[config.mk]
export PLATFORM = ihp-sg13g2
export DESIGN_NAME = inj_sched
export DESIGN_NICKNAME = d
export VERILOG_FILES = /design/src/rtl/inj_sched.sv
export SDC_FILE = /design/constraint.sdc
export NUM_CORES = 1
export LEC_CHECK = 0
export CAP_MARGIN = 10
export CORE_MARGIN = 22
export CORE_UTILIZATION = 35
export CTS_BUF_LIST = sg13g2_buf_8 sg13g2_buf_16
export DETAILED_ROUTE_END_ITERATION = 8
export DONT_BUFFER_PORTS = 1
export PLACE_DENSITY = 0.52
export SYNTH_ARGS = -nofsm -noshare
export SYNTH_HDL_FRONTEND = slang
export SYNTH_SLANG_ARGS = --single-unit
[constraint.sdc]
create_clock -name clk -period 1.2 [get_ports clk]
set_clock_uncertainty 0.1 [all_clocks]
set_input_delay 0.18 -clock clk [delete_from_list [all_inputs] [get_ports clk]]
set_output_delay 0.18 -clock clk [all_outputs]
set_load 0.02 [all_outputs]
[src/rtl/inj_sched.sv]
// inj_sched: round-robin injection scheduler that sequences N source ROMs onto one 20-bit link via a skid FIFO.
// Optional per-source push counters (src_flit_cnt) are built when INJ_SCHED_SRC_STATS_EN is defined.
module inj_sched #(
  parameter int N          = 4,
  parameter int QUANTUM    = 8,
  parameter int IDLE_LIMIT = 3,
  parameter int FIFO_DEPTH = 4
) (
  input  logic            clk,
  input  logic            rst,
  input  logic            start,
  input  logic [N*20-1:0] src_data,
  input  logic [N-1:0]    src_valid,
  output logic [N-1:0]    src_en,
  output logic [19:0]     link_data,
  output logic            link_valid,
  input  logic            link_ready,
  output logic            busy,
  output logic            all_done,
  output logic [15:0]     flit_count
`ifdef INJ_SCHED_SRC_STATS_EN
  ,
  output logic [N*8-1:0]  src_flit_cnt
`endif
);

  localparam int IW = (N > 1) ? $clog2(N) : 1;
  localparam int AW = (FIFO_DEPTH > 1) ? $clog2(FIFO_DEPTH) : 1;
  localparam int CW = AW + 1;
  localparam logic [7:0]    QuotaInit = 8'(QUANTUM);
  localparam logic [4:0]    SilentMax = 5'(IDLE_LIMIT);
  localparam logic [CW:0]   DepthCmp  = (CW+1)'(FIFO_DEPTH);
  localparam logic [IW-1:0] LastIdx   = IW'(N-1);

  typedef enum logic [2:0] {IDLE, SELECT, GRANT, DRAIN, DONE} state_e;

  state_e        state_q;
  logic [N-1:0]  live_q;
  logic [N-1:0]  inflight_q;
  logic [IW-1:0] ptr_q;
  logic [IW-1:0] gnt_q;
  logic [7:0]    quota_q;
  logic [3:0]    silent_q;
  logic [3:0]    silent_d;
  logic [19:0]   mem_q [FIFO_DEPTH];
  logic [AW-1:0] wptr_q;
  logic [AW-1:0] rptr_q;
  logic [CW-1:0] count_q;
  logic [15:0]   flit_count_q;

  logic          idle_like;
  logic          start_acc;
  logic          prev_en;
  logic          push;
  logic          pop;
  logic          exhaust;
  logic          grant_ok;
  logic          sel_found;
  logic [IW-1:0] sel_idx;
  logic [CW:0]   occupancy;
  logic [19:0]   gnt_data;

  // Round-robin search: first live source at or after ptr, wrapping modulo N.
  function automatic logic [IW:0] pick_next(input logic [N-1:0] live, input logic [IW-1:0] ptr);
    logic [IW:0] res;
    int          idx;
    res = '0;
    for (int k = N - 1; k >= 0; k--) begin
      idx = (int'(ptr) + k) % N;
      if (live[idx]) res = {1'b1, IW'(idx)};
    end
    return res;
  endfunction

  assign {sel_found, sel_idx} = pick_next(live_q, ptr_q);

  assign idle_like = (state_q == IDLE) || (state_q == DONE);
  assign start_acc = start && idle_like;
  assign prev_en   = inflight_q[gnt_q];
  assign gnt_data  = src_data[int'(gnt_q)*20 +: 20];
  assign push      = prev_en && src_valid[gnt_q];
  assign pop       = (count_q != '0) && link_ready;

  // An enable is only issued when the FIFO can still absorb it plus any word already in flight.
  assign occupancy = {1'b0, count_q} + {{CW{1'b0}}, |inflight_q};
  assign grant_ok  = (state_q == GRANT) && (occupancy < DepthCmp);

  always_comb begin
    src_en = '0;
    if (grant_ok) src_en[gnt_q] = 1'b1;
  end

  always_comb begin
    silent_d = silent_q;
    exhaust  = 1'b0;
    if (push) begin
      silent_d = '0;
    end else if (prev_en) begin
      if (silent_q != 4'hF) silent_d = silent_q + 4'd1;
      exhaust = ({1'b0, silent_q} + 5'd1) >= SilentMax;
    end
  end

  always_ff @(posedge clk or negedge rst) begin
    if (!rst) begin
      state_q    <= IDLE;
      live_q     <= '0;
      ptr_q      <= '0;
      gnt_q      <= '0;
      quota_q    <= '0;
      silent_q   <= '0;
      inflight_q <= '0;
    end else begin
      inflight_q <= src_en;
      case (state_q)
        IDLE, DONE: begin
          if (start) begin
            live_q  <= '1;
            ptr_q   <= '0;
            state_q <= SELECT;
          end
        end
        SELECT: begin
          if (!sel_found) begin
            state_q <= DONE;
          end else begin
            gnt_q    <= sel_idx;
            quota_q  <= QuotaInit;
            silent_q <= '0;
            state_q  <= GRANT;
          end
        end
        GRANT: begin
          silent_q <= silent_d;
          if (grant_ok) quota_q <= quota_q - 8'd1;
          if (exhaust) live_q[gnt_q] <= 1'b0;
          if (exhaust || (grant_ok && quota_q == 8'd1)) state_q <= DRAIN;
        end
        DRAIN: begin
          // The final enable of the grant still lands here, so it can also retire the source.
          silent_q <= silent_d;
          if (exhaust) live_q[gnt_q] <= 1'b0;
          ptr_q   <= (gnt_q == LastIdx) ? '0 : gnt_q + IW'(1);
          state_q <= SELECT;
        end
        default: state_q <= IDLE;
      endcase
    end
  end

  always_ff @(posedge clk or negedge rst) begin
    if (!rst) begin
      wptr_q       <= '0;
      rptr_q       <= '0;
      count_q      <= '0;
      flit_count_q <= '0;
      for (int i = 0; i < FIFO_DEPTH; i++) mem_q[i] <= '0;
    end else begin
      if (push) begin
        mem_q[wptr_q] <= gnt_data;
        wptr_q        <= wptr_q + AW'(1);
      end
      if (pop) rptr_q <= rptr_q + AW'(1);
      case ({push, pop})
        2'b10:   count_q <= count_q + CW'(1);
        2'b01:   count_q <= count_q - CW'(1);
        default: ;
      endcase
      if (start_acc) flit_count_q <= '0;
      else if (pop && flit_count_q != 16'hFFFF) flit_count_q <= flit_count_q + 16'd1;
    end
  end

  assign link_data  = mem_q[rptr_q];
  assign link_valid = (count_q != '0);
  assign flit_count = flit_count_q;
  assign busy       = !idle_like || (count_q != '0);
  assign all_done   = (state_q == DONE) && (count_q == '0);

`ifdef INJ_SCHED_SRC_STATS_EN
  logic [7:0] stat_q [N];

  always_ff @(posedge clk or negedge rst) begin
    if (!rst) begin
      for (int i = 0; i < N; i++) stat_q[i] <= '0;
    end else begin
      for (int i = 0; i < N; i++) begin
        if (start_acc) stat_q[i] <= '0;
        else if (push && gnt_q == IW'(i) && stat_q[i] != 8'hFF) stat_q[i] <= stat_q[i] + 8'd1;
      end
    end
  end

  always_comb begin
    src_flit_cnt = '0;
    for (int i = 0; i < N; i++) src_flit_cnt[i*8 +: 8] = stat_q[i];
  end
`endif

endmodule

After elaboration in Yosys (flattened, before gate mapping) --
Cells that the tools add are included.
Cells by class: $add $sub $neg 13, order comparisons 11, multiplexer cells 51, reductions and logical operators 34, shift operators 1, bitwise operators 7, multipliers 1, equality and inequality tests 17
Operator list (number):
- bitwise mux 80 bit | 1
- variable part select 80 x 8 -> 20 bit | 1
- 2-to-1 mux 20 bit | 3
- binary-select mux 20 bit (select 2 bit) | 1
- demux 20 bit (select 2 bit) | 1
- 2-to-1 mux 16 bit | 2
- 2-to-1 mux 4 bit | 7
- 2-to-1 mux 3 bit | 7
- adder 16 x 1 -> 16 bit (second input constant) | 1
- 2-to-1 mux 8 bit | 2
- inequality test 16 bit (second input constant) | 1
- one-hot mux 4 bit (2 select lines) | 2
- one-hot mux 8 bit (2 select lines) | 1
- binary-select mux 1 bit (select 2 bit) | 6
- less-than comparator 3 x 4 -> 1 bit (second input constant) | 3
- 2-to-1 mux 1 bit | 12
- one-hot mux 3 bit (4 select lines) | 1
- nonzero test 2 bit | 6
- OR reduction 2 bit | 5
- logical AND 1 bit | 9
- adder 2 x 1 -> 2 bit (second input constant) | 4
- equality test 8 x 1 -> 1 bit (second input constant) | 1
- subtractor 8 x 1 -> 8 bit (second input constant) | 1
- equality test 3 x 2 -> 1 bit (second input constant) | 2
- other kinds (37) | 55
Storage, ports and cells: logic and storage cells 150, bits in registers 130, output and inout bits 43

Depth between registers and ports, before layout --
Gate-level depths: netlist (run 1).
word-level depth 12, depth in mapped cells 8

Worst setup path after synthesis (run 1) --
Ideal clock, no wire load.
kind register to register, start point reg gnt_q[1], end point reg mem_q[45] (netlist name), cell stages (with the launch flop) 9, setup slack -0.094 ns, path buffers 4, arrival time 1.072 ns, data required time 0.978 ns, path through dfrbpq_1 buf_8 mux4_1 and2_1 buf_8 nand3b_1 buf_2 buf_8 mux2_1
Between the ends: word-level cells in the longest chain between the ends 3, elaborated cells between the ends (all ways) 8, those cells by class mul (1); shift (1); mux (5); reduce/logical (1)
Ends and longest elaborated chain:
- start, declared | line 41 | logic [IW-1:0] gnt_q;
- start signal, assigned | line 127 | gnt_q <= sel_idx;
- multiplier 2 x 3 -> 5 bit, or another cell as far along | line 80 | assign gnt_data = src_data[int'(gnt_q)*20 +: 20];
- variable part select 80 x 8 -> 20 bit, or another cell as far along | line 80
- bitwise mux 80 bit / logical AND 1 bit (equally long branches) | line 160, 81
- end signal, assigned by index | line 160 | mem_q[wptr_q] <= gnt_data;
- end, declared | line 45 | logic [19:0] mem_q [FIFO_DEPTH];
Parallel ways exist; a longest one is shown, timed or not. The select of a mux whose other input is x is not followed. A chain may end at the register's enable or synchronous reset.

Worst setup path after layout (run 1) --
start point reg inflight_q[1], end point out src_en[3]
Between the ends: word-level cells in the longest chain between the ends 5
Ends and longest elaborated chain:
- start, declared | line 39 | logic [N-1:0] inflight_q;
- start signal, assigned | line 114 | inflight_q <= src_en;
- OR reduction 4 bit | line 85 | assign occupancy = {1'b0, count_q} + {{CW{1'b0}}, |inflight_q};
- adder 3 x 1 -> 4 bit | line 85
- less-than comparator 4 x 3 -> 1 bit | line 86 | assign grant_ok = (state_q == GRANT) && (occupancy < DepthCmp);
- logical AND 1 bit | line 86
- 2-to-1 mux 4 bit | line 90 | if (grant_ok) src_en[gnt_q] = 1'b1;
- end, declared | line 14 | output logic [N-1:0] src_en,
Every way passes these cells.

==> out/metrics.yaml, run 1 <==
start_kind: "register"
cellPowerDensity_mw_per_mm2: 1280
drtPass1Iterations: 4
rows: 48
required_ns: 0.92
max_freq_mhz: 676
slew_headroom_pct: 88.0
layout_common_cells: "dfrbpq_1 (122), mux2_1 (80), buf_1 (57)"
dp_hpwl_um: 17700
arrival_ns: 1.20
drive_gt1_share_pct: 25.4
ant_nets: 0
status: "finished, violations left"
grt_max_degree: 131
drv_slew: 0
num_vias: 4360
cts_htree_levels: 5
numCtsBuffers: 49
setup_ws_ns: -0.279
tns_ns: -12.78
rsz0062_at_grt: "yes"
drt_iter0_markers: 183
ios: 131
grt_util_all_layers_pct: 6.29
ys.flop_type: "dfrbpq_1"
seq_area_frac_synth_pct: 53.8
synth_cells: 498
netlist_area_mm2: 0.0118
tightest_slew_ns: 0.302
critPathMaxStageDelay_ns: 0.24
routed_wl_um: 24400
setup_viol: 123
fp.dieArea_mm2: 0.0519
final_common_cell: "dfrbpq_1"
io_buffers: 0
cpMostUsedCell: "buf_8"
fin_hold_ws_ns: -0.162
fin_nets: 726
dieWidth_um: 228
min_period_ns: 1.48
via_per_inst: 6.82
dp.cells: 566
drv_cap: 0
cts_tree: "built"
clock_sinks: 130
drc: 0
cp-end-kind: "output port"
die_h_um: 228
ys_ff_latch: 130
path_cells: "or4_1, a21oi_2, nand2_2, buf_8, nor2_2, buf_8"
cp_max_fo: 5
grt_pass1_wl_um: 36400
start_util_pct: 35.6
drv_fanout: 1
clock_latency_ns: 0.37
worstSetupPathType: "reg2out"
synth_area_per_cell_um2: 23.8
hold_path_class: "in2async"
grt.overflow.total: 0
final_core_util_pct: 45.1
syn-num-nets: 586
clockBufferDepth: 3
fin_cells: 639
taps: 0
power_leakage_nw: 1270
synth.distinct_cells: 29
area_growth_pct: 26.9
hold_viol_final: 130
cp_slowest_cell: "or4_1"
antenna_found_initial: 0
gp_congestion: 0.553
core_area_mm2: 0.0333
peakVddDrop_mv: 12.3
yosys_warnings: 1
violations: "negative hold slack, max-fanout violations, negative setup slack"
cts_root_buf: "buf_8"
period_share_pct: 123
grt_pass1_vias: 4890
avgRoutedWirePerCell_um: 38.2
antenna_cells: 0
clk_pin_slew_ns: 0.02
## where the power goes
| part | switching [mW] | internal, mW |
|---|---|---|
| registers | 0.588 | 7.87 |
| clock network | 1.62 | 3.95 |
| logic | 2.20 | 3.02 |
| total | 4.40 | 14.8 |
## worst max-delay path, delay by kind of cell, from the launching register on
kind / cells / cell delay, ns
AND/OR/NAND/NOR: 3 / 0.39
buffers and inverters: 2 / 0.19
flip-flops: 1 / 0.17
AO/OA/AOI/OAI: 1 / 0.09
## flip-flops by register name (all words and copies together) (netlist names), 3 cells and up
name,count
count_q,3
flit_count,16
inflight_q,4
live_q,4
mem_q,80
quota_q,8
silent_q,4
state_q,3
## area by class of cell
type                       count  area (µm²)
clock buffer                  49        1500
inverter                      14        78.0
fill                        1841       18200
multi-input combinational    321        5230
clock inverter                 3        16.3
sequential                   130        6380
timing repair buffer         122        1810
## through the flow
step                      worst slack, ns  instance area [µm²]  total power, mW
after floorplan                   -0.0913                11900             11.8
after global placement             -0.147                12600             13.0
after detailed placement           -0.171                12600             13.1
after CTS                          -0.314                14700             19.3
after global routing               -0.346                15000             20.0
final                              -0.279                15000             19.2
## cell usage after synthesis, types with 12 or more instances
| cell | count | area share [%] |
|---|---|---|
| xnor2_1 | 14 | 1.7 |
| nand2_1 | 16 | 0.98 |
| a21oi_1 | 19 | 1.5 |
| dfrbpq_1 | 130 | 54 |
| mux4_1 | 42 | 14 |
| nor2_1 | 30 | 1.8 |
| inv_1 | 14 | 0.64 |
| buf_1 | 15 | 0.92 |
| nand3_1 | 14 | 1.1 |
| nor3_1 | 12 | 0.92 |
| mux2_1 | 80 | 12 |
| o21ai_1 | 21 | 1.6 |
## what timing repair did
item	4_1_cts	5_1_grt
hold endpoints to repair	81	82
hold buffers	1	1
pin swaps	9	27
gates cloned	0	0
resized for setup	57	36
endpoints found under the setup margin	126	145
setup buffers	16	9
## logic make-up after synthesis
logic type | Yosys count | share of synthesized area, %
DFF | 130 | 53.8
and+or+nand+nor | 129 | 10.0
xor gates and xnor gates | 20 | 2.45
muxes | 122 | 25.8
buffers and inverters | 47 | 3.88
AOI/OAI and AO/OA | 50 | 4.06
## per-layer routing
| layer | global-route usage, % | wire length, µm | part of all wire, % |
|---|---|---|---|
| Metal4 | 0.120 | 181 | 0.74 |
| Metal3 | 10.4 | 11000 | 45 |
| Metal2 | 15.2 | 13200 | 54 |
| Metal5 | 0 | 0 | 0 |
## worst paths after layout
kind,from,endpoint,slack [ns],cells after the start
worst max-delay path,inflight_q[1],src_en[3],-0.28,6
worst min-delay path,rst,live_q[0],-0.16,0
worst max register to register,gnt_q[1],mem_q[73],-0.14,7
worst min register to register,mem_q[21],mem_q[21],0.21,1
max in group asynchronous,rst,mem_q[12],1.05,0
min in group clk,link_ready,flit_count[0],0.03,4
(Power assumes the default switching activity.)
==> run 2, diff against run 1 <==
--- a/config.mk
+++ b/config.mk
@@ -7,11 +7,11 @@
 export LEC_CHECK = 0
 export CAP_MARGIN = 10
 export CORE_MARGIN = 22
-export CORE_UTILIZATION = 35
+export CORE_UTILIZATION = 55
 export CTS_BUF_LIST = sg13g2_buf_8 sg13g2_buf_16
 export DETAILED_ROUTE_END_ITERATION = 8
 export DONT_BUFFER_PORTS = 1
-export PLACE_DENSITY = 0.52
+export PLACE_DENSITY = 0.77
 export SYNTH_ARGS = -nofsm -noshare
 export SYNTH_HDL_FRONTEND = slang
 export SYNTH_SLANG_ARGS = --single-unit
==> run 2 against run 1 <==
  * The flow still finishes with violations (negative hold slack, max-fanout violations, negative setup slack)
  * Largest cell class unchanged
  * Critical path type unchanged
  * Sequential cell count did not move
  * Clock power is essentially flat
  * Sequential share of layout area down 0.26 points
  * Design area rose by 0.56%
  * Fmax down 2.0%
  * Core utilization rose by 27 points
  * Register-to-register slack worse by 0.12 ns
  * First-iteration DRC count is 63% higher
  * Critical endpoint unchanged
  * Global-route usage is 2.3 points higher
  * Sequential power about the same
==> out/metrics.yaml, run 2 (same netlist as run 1, synthesis figures left out) <==
final_core_util_pct: 71.8  # +27 points
power_leakage_nw: 529  # -58%
final_common_cell: "dfrbpq_1"
cellPowerDensity_mw_per_mm2: 1280  # +0.11%
period_share_pct: 126  # +2.5 points
rr_worst_depth: 12  # +5
n_fill_cell: 762  # -59%
worstSetupPathType: "reg2out"
tns_ns: -12.13  # +0.644 ns
status: "finished, violations left"
slew_headroom_pct: 90.6  # +2.7 points
hold_path_class: "in2async"
routed_wl_um: 23400  # -3.9%
start_util_pct: 56.3  # +21 points
cp-end-kind: "output port"
setup_viol: 129  # +4.9%
drtPass1Iterations: 4  # unchanged
clk_pin_slew_ns: 0.02  # about the same
clockBufferDepth: 3  # unchanged
largest_reg_flops: 80  # unchanged
layout_common_cells: "dfrbpq_1 (124), mux2_1 (80), buf_1 (67)"
critPathTopFamily: "simple AND/OR/NAND/NOR gates"
clock_latency_ns: 0.36  # about the same
cpMostUsedCell: "buf_8"
largest-register: "mem_q"
grt_util_all_layers_pct: 8.57  # +2.3 points
cts_root_buf: "buf_8"
drive_gt1_share_pct: 24.0  # -1.3 points
antenna_cells: 0  # unchanged
antenna_found_initial: 0  # unchanged
required_ns: 0.92  # about the same
arrival_ns: 1.23  # +0.03 ns
peakVddDrop_mv: 9.71  # -21%
grt_pass1_vias: 4881  # -0.18%
core_area_mm2: 0.0210  # -37%
num_vias: 4517  # +3.6%
start_kind: "register"
die_h_um: 191  # -16%
critPathMaxStageDelay_ns: 0.22  # -0.02 ns
drv_cap: 0  # unchanged
fin_hold_ws_ns: -0.163  # -0.00107 ns
rows: 38  # -21%
grt_pass1_wl_um: 35400  # -2.7%
gp_congestion: 0.557  # +0.81%
power.total_mw: 19.4  # +0.67%
io_buffers: 0  # unchanged
fin_nets: 741  # +2.1%
fp.dieArea_mm2: 0.0364  # -30%
cp_max_fo: 5  # unchanged
drv_slew: 0  # unchanged
max_freq_mhz: 662  # -2.0%
grt_max_degree: 131  # unchanged
drc: 0  # unchanged
numCtsBuffers: 49  # unchanged
worst-path-buf-inv: 2  # unchanged
avgRoutedWirePerCell_um: 35.9  # -5.9%
clock_sinks: 130  # unchanged
cts_tree: "built"
grt.overflow.total: 0  # unchanged
dp_hpwl_um: 16300  # -8.2%
taps: 0  # unchanged
rsz0062_at_grt: "yes"
setup_ws_ns: -0.310  # -0.0304 ns
ant_nets: 0  # unchanged
cts_htree_levels: 5  # unchanged
min_period_ns: 1.51  # +0.0304 ns
hold_viol_final: 130  # unchanged
tightest_slew_ns: 0.234  # -0.0675 ns
ios: 131  # unchanged
area_growth_pct: 27.6
violations: "negative hold slack, max-fanout violations, negative setup slack"
path_cells: "or4_1, a21oi_2, nand2_2, buf_8, nor2_2, buf_8"
dieWidth_um: 191  # -16%
ctsHoldBuffers: 1  # unchanged
drv_fanout: 1  # unchanged
cp.depth: 6  # unchanged
drt_iter0_markers: 299  # +63%
via_per_inst: 6.92  # +1.4%
place_ws_ns: -0.152  # +0.0184 ns
cp_slowest_cell: "or4_1"
[run 2: cell count changes in the layout (fill, tap and decap cells not counted), sizes merged]
cell         delta
buf            +16
dlygate4sd3     -1
inv             -1
[run 2: per-layer routing]
metal   track usage, %  up-vias  routed length (µm)
Metal5               0        -                  10
Metal1               -     2295                   -
Metal2            21.6     2120               12400
Metal3            13.5       98               10300
Metal4          0.0862        4                 714
[run 2: final cells by class]
| type | count | area, µm² | share of cell area, % |
|---|---|---|---|
| flip-flops and latches | 130 | 6380 | 42.2 |
| multi-input cells | 321 | 5200 | 34.4 |
| repair buffers | 137 | 1930 | 12.8 |
| clock buffers | 49 | 1500 | 9.96 |
| inverters | 14 | 76.2 | 0.505 |
| clock inverters | 2 | 10.9 | 0.0721 |
[run 2: path summary, 6_finish.rpt]
path / from / to / slack, ns
max in group asynchronous: rst / wptr_q[1] / 1.01
hold reg to reg: count_q[2] / count_q[2] / 0.21
hold / removal: rst / quota_q[0] / -0.16
setup reg to reg: inflight_q[3] / inflight_q[3] / -0.26
setup / recovery: inflight_q[3] / src_en[3] / -0.31
min in group clk: link_ready / count_q[2] / 0.06
[run 2: metrics by stage]
stage                     cell area [µm²]  cells
after floorplan                     11900    498
after global placement              12500    570
after detailed placement            12500    570
after CTS                           14800    648
after global routing                15100    653
final                               15100    653
[run 2: power by group]
group	switching [mW]	internal [mW]
clock	1.59	3.95
combinational	2.24	3.14
sequential	0.595	7.86
[run 2: what timing repair did]
item,4_1_cts,5_1_grt
setup buffers,28,12
endpoints found under the hold margin,102,96
endpoints found under the setup margin,134,145
resized for setup,73,33
pin swaps,15,19
